$ cat src/rtl/imagenes_lcd.sv
// imagenes_lcd: timing generator and colour-bar test image for an 800x480
// parallel-RGB TFT panel. The 50 MHz system clock is halved into the pixel
// clock NCLK. Every sync, enable and colour output comes from a register and
// changes only on NCLK falling edges, so the panel samples stable data on
// NCLK rising edges.
module imagenes_lcd #(
  parameter int H_ACTIVE = 800,
  parameter int H_SYNC   = 30,
  parameter int H_BLANK  = 216,
  parameter int H_TOTAL  = 1056,
  parameter int V_ACTIVE = 480,
  parameter int V_SYNC   = 3,
  parameter int V_BLANK  = 35,
  parameter int V_TOTAL  = 525,
  parameter int BAR_W    = 100
) (
  input  logic       CLK,
  input  logic       RST_n,   // active-high asynchronous reset despite the name
  output logic       NCLK,
  output logic       GREST,
  output logic       HD,
  output logic       VD,
  output logic       DEN,
  output logic [7:0] R,
  output logic [7:0] G,
  output logic [7:0] B
);

  localparam int HW = $clog2(H_TOTAL);
  localparam int VW = $clog2(V_TOTAL);

  // Sized copies of the timing limits, so the counter compares need no casts.
  localparam logic [HW-1:0] H_LAST_C  = HW'(H_TOTAL - 1);
  localparam logic [HW-1:0] H_SYNC_C  = HW'(H_SYNC);
  localparam logic [HW-1:0] H_BLANK_C = HW'(H_BLANK);
  localparam logic [HW-1:0] H_END_C   = HW'(H_BLANK + H_ACTIVE);
  localparam logic [VW-1:0] V_LAST_C  = VW'(V_TOTAL - 1);
  localparam logic [VW-1:0] V_SYNC_C  = VW'(V_SYNC);
  localparam logic [VW-1:0] V_BLANK_C = VW'(V_BLANK);
  localparam logic [VW-1:0] V_END_C   = VW'(V_BLANK + V_ACTIVE);

  typedef struct packed {
    logic [7:0] r;
    logic [7:0] g;
    logic [7:0] b;
  } rgb_t;

  // Bar number of a visible column: the number of bar boundaries at or left of x.
  function automatic logic [2:0] bar_of(input logic [HW-1:0] x);
    logic [2:0] bar;
    bar = 3'd0;
    for (int i = 1; i < 8; i++) begin
      if (x >= HW'(i * BAR_W)) bar = 3'(i);
    end
    return bar;
  endfunction

  // Colour of each bar, left to right.
  function automatic rgb_t bar_colour(input logic [2:0] bar);
    rgb_t c;
    case (bar)
      3'd0:    c = '{r: 8'hFF, g: 8'hFF, b: 8'hFF}; // white
      3'd1:    c = '{r: 8'hFF, g: 8'hFF, b: 8'h00}; // yellow
      3'd2:    c = '{r: 8'h00, g: 8'hFF, b: 8'hFF}; // cyan
      3'd3:    c = '{r: 8'h00, g: 8'hFF, b: 8'h00}; // green
      3'd4:    c = '{r: 8'hFF, g: 8'h00, b: 8'hFF}; // magenta
      3'd5:    c = '{r: 8'hFF, g: 8'h00, b: 8'h00}; // red
      3'd6:    c = '{r: 8'h00, g: 8'h00, b: 8'hFF}; // blue
      default: c = '{r: 8'h00, g: 8'h00, b: 8'h00}; // black
    endcase
    return c;
  endfunction

  logic          nclk_q;
  logic          grest_q;
  logic          first_q, first_d;   // first pixel step after reset still pending
  logic [HW-1:0] hcnt_q, hcnt_d;
  logic [VW-1:0] vcnt_q, vcnt_d;
  logic          hd_q, hd_d;
  logic          vd_q, vd_d;
  logic          den_q, den_d;
  rgb_t          pix_q, pix_d;
  logic          step;
  logic [HW-1:0] col;

  // A pixel step happens on the CLK edge that takes NCLK from 1 to 0.
  assign step = nclk_q;
  assign col  = hcnt_d - H_BLANK_C;

  // Next counter values and the outputs decoded from them.
  always_comb begin
    // NOTE: every signal gets a default first, so no path leaves one unassigned and no latch is inferred.
    first_d = first_q;
    hcnt_d  = hcnt_q;
    vcnt_d  = vcnt_q;
    if (step) begin
      if (first_q) begin
        // The first step after reset presents hcnt=0/vcnt=0 rather than
        // advancing, so the opening HD and VD pulses are full width.
        first_d = 1'b0;
        hcnt_d  = '0;
        vcnt_d  = '0;
      end else if (hcnt_q == H_LAST_C) begin
        hcnt_d = '0;
        vcnt_d = (vcnt_q == V_LAST_C) ? '0 : vcnt_q + 1'b1;
      end else begin
        hcnt_d = hcnt_q + 1'b1;
      end
    end
    hd_d  = (hcnt_d >= H_SYNC_C);
    vd_d  = (vcnt_d >= V_SYNC_C);
    den_d = (hcnt_d >= H_BLANK_C) && (hcnt_d < H_END_C) &&
            (vcnt_d >= V_BLANK_C) && (vcnt_d < V_END_C);
    pix_d = den_d ? bar_colour(bar_of(col)) : '0;
  end

  // Pixel clock divider and panel reset release.
  always_ff @(posedge CLK or posedge RST_n) begin
    if (RST_n) begin
      nclk_q  <= 1'b0;
      grest_q <= 1'b0;
    end else begin
      // NOTE: sequential state uses non-blocking assignments so every register samples pre-edge values.
      nclk_q  <= ~nclk_q;
      grest_q <= 1'b1;
    end
  end

  // Counters and registered outputs advance together on each pixel step.
  always_ff @(posedge CLK or posedge RST_n) begin
    if (RST_n) begin
      first_q <= 1'b1;
      hcnt_q  <= '0;
      vcnt_q  <= '0;
      hd_q    <= 1'b1;
      vd_q    <= 1'b1;
      den_q   <= 1'b0;
      pix_q   <= '0;
    end else begin
      first_q <= first_d;
      hcnt_q  <= hcnt_d;
      vcnt_q  <= vcnt_d;
      if (step) begin
        hd_q  <= hd_d;
        vd_q  <= vd_d;
        den_q <= den_d;
        pix_q <= pix_d;
      end
    end
  end

  assign NCLK  = nclk_q;
  assign GREST = grest_q;
  assign HD    = hd_q;
  assign VD    = vd_q;
  assign DEN   = den_q;
  assign R     = pix_q.r;
  assign G     = pix_q.g;
  assign B     = pix_q.b;

endmodule

$ cat config.mk
export PLATFORM = ihp-sg13g2
export DESIGN_NAME = imagenes_lcd
export DESIGN_NICKNAME = d
export VERILOG_FILES = /design/src/rtl/imagenes_lcd.sv
export SDC_FILE = /design/constraint.sdc
export NUM_CORES = 1
export LEC_CHECK = 0
export BUFFER_PORTS_ARGS = -buffer_cell sg13g2_buf_2
export CORE_MARGIN = 20
export CORE_UTILIZATION = 55
export CTS_CLUSTER_DIAMETER = 40
export DETAILED_ROUTE_END_ITERATION = 8
export PLACE_DENSITY = 0.77
export SLEW_MARGIN = 20
export SYNTH_ARGS = -nofsm -noshare
export SYNTH_HDL_FRONTEND = slang
export SYNTH_SLANG_ARGS = --single-unit
$ cat constraint.sdc
create_clock -name CLK -period 3.2 [get_ports CLK]
set_input_delay 0.64 -clock CLK [delete_from_list [all_inputs] [get_ports CLK]]
set_output_delay 0.64 -clock CLK [all_outputs]
set_load 0.02 [all_outputs]
==> qor.yml, run 1 <==
status:
  status: "complete, no violations"
pwr:
  leakagePower_nw: 198
  total_power_w: 0.000703
  power_density_mw_per_mm2: 166
  vdd_drop_max_mv: 1.71
clocking:
  clk_pin_slew_worst_paths_ns: 0.04
  cts_buffer_depth: 2
  htree_levels: 3
  cts_root_buf: "buf_4"
  cts.sinks: 30
  cts_setup_buffers: 0
  clk_latency_ns: 0.22
  cts_made_buffers: 9
  cts.repair.resized: 0
  ctsHoldBuffers: 0
  cts_tree: "done"
final_layout:
  layout-drive-gt1-share_pct: 15.3
  layout_common_cells: "31 x nor2_1, 30 x dfrbpq_1, 30 x buf_2"
  layout_commonest_cell: "nor2_1"
  instances_no_fill: 320
  syn2layout_area_growth_pct: 4.30
  antennaDiodeCount: 0
  nets: 322
placed_design:
  gp_congestion: 0.453
  hpwl_mm: 5.95
  portBuffers: 30
  placedCellCount: 309
drt:
  routed.top_layer: "Metal4"
  wl_metal3_mm: 3.32
  drc_errors: 0
  drt_iter0_drc: 124
  postRouteAntennaNets: 0
  via_per_inst: 6.46
  first_pass_iters: 4
  wl_per_cell_um: 24.0
  routed_wl_mm: 7.68
  wl_metal2_mm: 4.22
  dr_wl_metal4_um: 147
  vias: 2066
synth:
  ys.flop_type: "dfrbpq_1"
  ys.warnings.count: 1
  synth_fp_nets: 295
  yosys-mux-area-fraction_pct: 3.18
  synth_seq_cells: 30
  syn-cell-area_mm2: 0.00405
  synth_cell_types: 37
  synth_comb_area_leader: "simple AND/OR/NAND/NOR gates"
  synth-compound-area-share_pct: 15.6
  yosysSeqAreaShare_pct: 36.3
  synth_xor_area_share_pct: 2.51
  synth_cells: 293
  synth.avg_cell_area_um2: 13.8
  synth_simple_gate_area_share_pct: 30.3
sta:
  finalSetupTns_ns: 0
  fmaxAchievable_mhz: 485
  drv_fanout: 0
  slew_viol_final: 0
  finalHoldViolations: 0
  rsz0062_at_grt: "no"
  setup_viol: 0
  finalCriticalPeriod_ns: 2.06
  max_slew_margin_pct: 87.2
  worst_pin_slew_ns: 0.322
  period_share_pct: 64.4
  fin_skew_ns: 0.00546
global_routing:
  first_global_vias: 2054
  antenna_found_initial: 0
  track_usage_pct: 6.94
  grt_max_degree: 9
  gr-total-overflow: 0
  grt_pass1_wl_mm: 12.4
setup_path:
  cp_max_fo: 8
  end_kind: "flip-flop"
  cp_top_family: "simple AND/OR/NAND/NOR gates"
  worst-path-buf-inv: 0
  crit_type: "reg2reg"
  crit_arrival_ns: 2.16
  cp-start-kind: "flip-flop"
  cpPeakStageDelay_ns: 0.31
  slowest_stage: "nand4_1"
  crit_path_cell_trace: "nand4_1 > or2_1 > a22oi_1 > nand2_2 > and2_2 > and2_1 > or4_1 > mux2_1 > o21ai_1"
  cp.required_ns: 3.30
job:
  cap_violations: 0
floorplanning:
  dieWidth_um: 126
  rows: 22
  die_area_mm2: 0.0158
  core_mm2: 0.00711
  dieHeight_um: 126
  ios: 31
  initial_utilization_pct: 57.0
  n_tap_cell: 0
min_path:
  min_path_type: "reg2reg"
-- power by group --
part / switching, W / total, W / internal, W
Clock: 0.0000973 / 0.000202 / 0.000105
Sequential: 0.0000000767 / 0.000494 / 0.000494
Combinational: 0.00000572 / 0.00000716 / 0.00000141
Total: 0.000103 / 0.000703 / 0.000600
-- kinds of logic after synthesis --
kind of cell,count (synthesis)
AO/OA/AOI/OAI,61
XOR/XNOR,7
buffers and inverters,53
flip-flops,30
multiplexers,7
other,1
AND/OR/NAND/NOR,134
-- per-layer routing --
layer / vias to the layer above / global-route usage (%)
Metal1: 1075 / -
Metal2: 957 / 17.5
Metal3: 34 / 11.1
Metal4: 0 / 0
Metal5: - / 0
-- per-stage QoR --
stage | setup slack [ns] | utilization [%] | cell area, µm² | hold WS, ns
after floorplan | 1.49 | - | 4050 | 0.307
after global placement | 1.22 | 57.5 | 4090 | 0.281
after detailed placement | 1.20 | 57.5 | 4090 | 0.281
after CTS | 1.19 | 59.5 | 4230 | 0.293
after global routing | 0.957 | 59.5 | 4230 | 0.318
final | 1.14 | 59.5 | 4230 | 0.291
-- final timing paths --
| check | start | to | slack [ns] | depth (start not counted) |
|---|---|---|---|---|
| worst min register to register | R[6] | R[6] | 0.29 | 2 |
| worst max-delay path | hcnt_q[2] | R[6] | 1.14 | 9 |
| worst max register to register | hcnt_q[2] | R[6] | 1.14 | 9 |
| worst min-delay path | R[6] | R[6] | 0.29 | 2 |
| min in group asynchronous | RST_n | hcnt_q[2] | 0.87 | 3 |
| max in group asynchronous | RST_n | hcnt_q[10] | 2.02 | 4 |
-- cells in the mapped netlist, drive strengths merged (5+ instances only) --
library cell | count | area (µm²)
nor4 | 6 | 65.3
mux2 | 7 | 129
buf | 33 | 377
nand2 | 19 | 145
a221oi | 7 | 102
o21ai | 23 | 209
inv | 20 | 109
nor2b | 11 | 99.8
nand4 | 9 | 98.0
dfrbpq | 30 | 1470
and2 | 9 | 85.3
nor2 | 31 | 225
a21o | 6 | 76.2
or2 | 5 | 49.0
and3 | 5 | 63.5
nor3 | 14 | 127
a21oi | 21 | 201
xor2 | 5 | 72.6
nand3 | 12 | 109
-- flip-flops by register name, summed over array words and instances (netlist names) --
| signal | cells |
|---|---|
| R | 1 |
| G | 1 |
| first_q | 1 |
| vcnt_q | 10 |
| B | 1 |
| HD | 1 |
| GREST | 1 |
| VD | 1 |
| hcnt_q | 11 |
| DEN | 1 |
| NCLK | 1 |
-- worst reg2reg max path, stage by stage, from the launching register on --
cell and delay, ns:
dfrbpq_1 0.25, nand4_1 0.31, or2_1 0.27, a22oi_1 0.30, nand2_2 0.18, and2_2 0.16, and2_1 0.09, or4_1 0.18
mux2_1 0.12, o21ai_1 0.07
-- cell type report --
cell class                 count  area [µm²]
sequential                    30        1470
clock buffer                   9         131
timing repair buffer          49         410
fill                         394        2880
inverter                      20         109
multi-input combinational    209        2090
clock inverter                 2        10.9
tie                            1        7.26
Note: power is estimated with default switching activity, not from simulation.
==> run 2, diff against run 1 <==
- clock period: 3.2 -> 2.04 ns (I/O delays scaled with it)
==> run 2 against run 1 <==
Net effect: combinational power increased by 52%; global-route usage increased by 0.27 points; design area increased by 2.9%; worst hold slack improved by 0.0037 ns; routed wire length increased by 3.3%; critical path depth unchanged; count of clock-buffer cells in the layout unchanged; largest cell class unchanged.
==> qor.yml, run 2 (synthesized netlist as in run 1, its figures left out) <==
sta:
  drv_fanout: 0
  rsz0062_at_grt: "no"
  fin_skew_ns: 0.00294
  fmaxAchievable_mhz: 536
  finalSetupTns_ns: 0
  finalHoldViolations: 0
  worst_pin_slew_ns: 0.260
  setup_viol: 0
  max_slew_margin_pct: 89.6
  slew_viol_final: 0
  finalCriticalPeriod_ns: 1.87
  period_share_pct: 91.5
global_routing:
  grt_pass1_wl_mm: 12.9
  use_metal2_pct: 19.2
  top_usage_layer: "Metal2"
  metal3_usage_pct: 10.7
  track_usage_pct: 7.20
  grt_max_degree: 9
  first_global_vias: 2107
  grt.metal4_usage_pct: 0
  antenna_found_initial: 0
  gr-total-overflow: 0
final_layout:
  largest_registers: "hcnt_q x11, vcnt_q x10"
  antennaDiodeCount: 0
  regMostFlops: "hcnt_q"
  layout_common_cells: "33 x buf_2, 31 x nor2_1, 31 x buf_1"
  instances_no_fill: 335
  fill_cells: 390
  layout_commonest_cell: "buf_2"
  syn2layout_area_growth_pct: 7.30
  seqCellArea_mm2: 0.00147
  nets: 337
  largest_register_ff_count: 11
  final_util_pct: 61.2
  multi_input_area_mm2: 0.00210
  layout-drive-gt1-share_pct: 15.8
setup_path:
  end_kind: "flip-flop"
  reg2reg_depth: 9
  cp-start-kind: "flip-flop"
  cp.required_ns: 2.13
  crit_type: "reg2reg"
  rrSetupSlack_ns: 0.17
  cp_max_fo: 7
  rr_startpoint: "hcnt_q[2]"
  rr_endpoint: "R[6]"
  crit_arrival_ns: 1.96
clocking:
  cts_buffer_depth: 2
  cts_root_buf: "buf_4"
  cts_made_buffers: 9
  clk_pin_slew_worst_paths_ns: 0.04
  clk_latency_ns: 0.22
  ctsHoldBuffers: 0
  cts_tree: "done"
  htree_levels: 3
  cts.sinks: 30
placed_design:
  portBuffers: 30
  gp_congestion: 0.454
  placedCellCount: 321
  hpwl_mm: 6.30
drt:
  vias: 2167
  drt_iter0_drc: 159
  postRouteAntennaNets: 0
  via_per_inst: 6.47
  drc_errors: 0
  routed_wl_mm: 7.94
  first_pass_iters: 4
  wl_per_cell_um: 23.7
pwr:
  power_density_mw_per_mm2: 250
  leakagePower_nw: 191
  vdd_drop_max_mv: 2.13
floorplanning:
  dieWidth_um: 126
  n_tap_cell: 0
  ios: 31
  dieHeight_um: 126
  die_area_mm2: 0.0158
  core_mm2: 0.00711
  initial_utilization_pct: 57.0
  rows: 22
status:
  status: "complete, no violations"
min_path:
  min_path_cells: 2
  min_from: "HD"
  min_path_type: "reg2reg"
  hold_end: "HD"
job:
  cap_violations: 0
run 2: cell type report:
class / count / share of cell area [%]
inverter: 20 / 2.50
tie: 1 / 0.167
timing repair buffer: 64 / 12.1
multi-input combinational: 209 / 48.2
clock inverter: 2 / 0.250
sequential: 30 / 33.8
clock buffer: 9 / 3.00
run 2: through the flow:
step	hold slack, ns	area, µm²	total power [W]	worst slack [ns]
final	0.295	4350	0.00109	0.173
after global placement	0.283	4170	0.000794	0.158
after global routing	0.314	4350	0.00113	0.00765
after floorplan	0.307	4050	0.000789	0.331
after CTS	0.299	4320	0.00110	0.0984
after detailed placement	0.288	4170	0.000794	0.127
run 2: worst max-delay path: stages (launching register included):
cell and delay (ns):
dfrbpq_1 0.25, nand4_1 0.19, or2_1 0.22, a22oi_1 0.25
nand2_2 0.17, nand3_1 0.08, o21ai_1 0.08, o21ai_1 0.21
mux2_1 0.22, o21ai_1 0.08
run 2: worst max-delay path by stage:
stage,endpoint,cells after the start,from
finish,R[6],9,hcnt_q[2]
CTS,G[6],11,NCLK
floorplan,R[6],9,NCLK
detailed placement,G[6],11,NCLK
global placement,G[6],11,NCLK
global route,G[6],10,hcnt_q[2]
run 2: power breakdown:
part	switching [W]	internal, W
registers	0.000000120	0.000775
logic	0.00000864	0.00000220
clock network	0.000138	0.000164
run 2: per-layer routing:
layer   routed length [µm]  up-vias
Metal5                   0        -
Metal4                 402        0
Metal3                3320       62
Metal2                4220     1002
Metal1                   -     1103
run 2: repair_timing:
action / in CTS / in global routing
setup endpoints to repair: 0 / 3
gates resized for setup: 0 / 2
setup buffers: 0 / 3
==> run 3, diff against run 2 <==
- ABC_AREA: not set -> 1
- PLACE_DENSITY: 0.77 -> 0.78
- SLEW_MARGIN: 20 -> not set
==> run 3 against run 2 <==
Net effect: critical endpoint unchanged; cell count is 6.9% higher; global-route usage is 0.30 points lower; via count is 5.2% lower; combinational power is 5% higher; core utilization is 2.8 points higher; count of clock-buffer cells in the layout stayed put; critical path depth is 8 higher; routed wire length is 8.3% lower; largest cell class unchanged; clock power is 4% higher; design area is 3.5% lower; die area is 4.7% lower; highest routed layer is now Metal5.
==> qor.yml, run 3 <==
drt:
  via_per_inst: 5.74
  postRouteAntennaNets: 0
  wl_metal3_mm: 2.67
  vias: 2054
  first_pass_iters: 4
  dr_wl_metal4_um: 337
  wl_metal2_mm: 4.27
  drt_iter0_drc: 161
  wl_per_cell_um: 20.3
  drc_errors: 0
  routed_wl_mm: 7.28
global_routing:
  grt_max_degree: 9
  first_global_vias: 2001
  track_usage_pct: 6.90
  antenna_found_initial: 0
  grt_pass1_wl_mm: 11.8
  gr-total-overflow: 0
setup_path:
  crit_path_cell_trace: "nand3_1 > buf_4 > nor3_2 > nand4_1 > buf_2 > buf_1 > nand2_1 > nor2b_2 > nand2_2 > nor2_2 > o21ai_1 > inv_2 > nor2_2 > a21oi_1 > nor2_1 > nand2_1 > o21ai_1"
  rr_endpoint: "R[6]"
  slowest_stage: "dfrbpq_1"
  crit_arrival_ns: 1.92
  crit_start: "NCLK"
  worst-path-buf-inv: 4
  end_kind: "flip-flop"
  cp_top_family: "simple AND/OR/NAND/NOR gates"
  cpPeakStageDelay_ns: 0.25
  crit_type: "reg2reg"
  rr_startpoint: "NCLK"
  reg2reg_depth: 17
  rrSetupSlack_ns: 0.21
  cp-start-kind: "flip-flop"
  cp_max_fo: 6
  cp.required_ns: 2.13
synth:
  ys.warnings.count: 1
  ys.flop_type: "dfrbpq_1"
  yosysSeqAreaShare_pct: 38.9
  syn-cell-area_mm2: 0.00378
  synth.avg_cell_area_um2: 11.9
  synth_seq_cells: 30
  yosysTopAreaCell: "dfrbpq_1"
  synth_cell_types: 25
  synthTopCellsByArea: "dfrbpq_1 39%, nand2_1 14%, nand3_1 6.7%"
  yosysTopAreaCellShare_pct: 38.9
  synth.most_common_cell: "nand2_1"
  synth_commonest_cells: "71 x nand2_1, 42 x inv_1, 33 x nor2_1"
  synth_fp_nets: 320
  synth_cells: 318
min_path:
  min_from: "R[6]"
  min_path_type: "reg2reg"
  hold_end: "R[6]"
  min_path_cells: 2
clocking:
  cts_buffer_depth: 2
  cts_made_buffers: 9
  cts_tree: "done"
  cts.sinks: 30
  htree_levels: 3
  cts_root_buf: "buf_4"
  clk_latency_ns: 0.22
  ctsHoldBuffers: 0
  clk_pin_slew_worst_paths_ns: 0.04
sta:
  fin_skew_ns: 0.00821
  timing.hold.ws_ns: 0.292
  drv_fanout: 0
  worst_pin_slew_ns: 0.256
  finalHoldViolations: 0
  fmaxAchievable_mhz: 545
  max_slew_margin_pct: 89.8
  slew_viol_final: 0
  period_share_pct: 89.9
  setup_viol: 0
  finalCriticalPeriod_ns: 1.83
final_layout:
  layout_common_cells: "71 x nand2_1, 44 x inv_1, 33 x nor2_1"
  fin_area_mm2: 0.00419
  largest_registers: "hcnt_q x11, vcnt_q x10"
  fill_cells: 383
  seqCellArea_mm2: 0.00147
  layout-drive-gt1-share_pct: 17.0
  antennaDiodeCount: 0
  syn2layout_area_growth_pct: 11.1
  instances_no_fill: 358
  multi_input_area_mm2: 0.00187
  final_util_pct: 64.0
  regMostFlops: "hcnt_q"
  layout_commonest_cell: "nand2_1"
  nets: 360
  largest_register_ff_count: 11
floorplanning:
  rows: 21
  ios: 31
  core_mm2: 0.00655
  die_area_mm2: 0.0151
  dieHeight_um: 123
  n_tap_cell: 0
  initial_utilization_pct: 57.6
  dieWidth_um: 123
placed_design:
  dpl_cell_area_mm2: 0.00396
  portBuffers: 30
  placedCellCount: 338
  gp_congestion: 0.467
  hpwl_mm: 5.64
pwr:
  power_density_mw_per_mm2: 262
  vdd_drop_max_mv: 3.02
  leakagePower_nw: 162
status:
  status: "complete, no violations"
job:
  cap_violations: 0
-- run 3: repair_timing --
item | in CTS | in global routing
gates resized for setup | 0 | 3
setup buffers | 0 | 9
setup endpoints to repair | 0 | 4
-- run 3: worst max path at each step --
stage                      end  slack (ns)  cells past startpoint
after floorplan           R[6]        0.30                     17
after global placement    B[6]        0.15                     13
after global routing      B[6]       -0.03                     16
after detailed placement  B[6]        0.09                     13
after CTS                 B[6]        0.07                     13
final                     R[6]        0.21                     17
-- run 3: cells by family (layout without fill, tap and decap cells) --
logic type | after synthesis | count (layout) | synth area share (%)
xor gates and xnor gates | 2 | 2 | 0.769
buffers and inverters | 69 | 109 | 11.7
other | 1 | 1 | 0.192
and+or+nand+nor | 179 | 179 | 39.3
AOI/OAI and AO/OA | 37 | 37 | 9.13
DFF | 30 | 30 | 38.9
-- run 3: layout make-up --
type | instances | share of cell area, %
clock buffers | 9 | 3.11
clock inverters | 2 | 0.260
inverters | 45 | 5.97
multi-input cells | 218 | 44.6
flip-flops and latches | 30 | 35.0
tie cells | 1 | 0.173
repair buffers | 53 | 10.9
-- run 3: layer usage --
metal | share of wire, % | global-route usage, %
Metal4 | 4.6 | 0.278
Metal3 | 37 | 9.18
Metal2 | 59 | 19.6
Metal5 | 0.041 | 0
-- run 3: worst register-to-register path, stage by stage (launching register included) --
cell      delay (ns)
dfrbpq_1        0.25
nand3_1         0.11
buf_4           0.10
nor3_2          0.13
nand4_1         0.14
buf_2           0.11
buf_1           0.07
nand2_1         0.04
nor2b_2         0.07
nand2_2         0.05
nor2_2          0.04
o21ai_1         0.19
inv_2           0.09
nor2_2          0.07
a21oi_1         0.09
nor2_1          0.07
nand2_1         0.05
o21ai_1         0.04
-- run 3: power breakdown --
| part | internal, W | switching, W |
|---|---|---|
| sequential | 0.000775 | 0.000000163 |
| clock | 0.000164 | 0.000151 |
| combinational | 0.00000220 | 0.00000917 |
| total | 0.000941 | 0.000160 |
-- run 3: metrics by stage --
stage	TNS (ns)	worst slack [ns]	total power [W]
finish	0	0.206	0.00110
global route	-0.0258	-0.0258	0.00113
CTS	0	0.0667	0.00111
detailed placement	0	0.0856	0.000794
global placement	0	0.150	0.000794
floorplan	0	0.298	0.000789
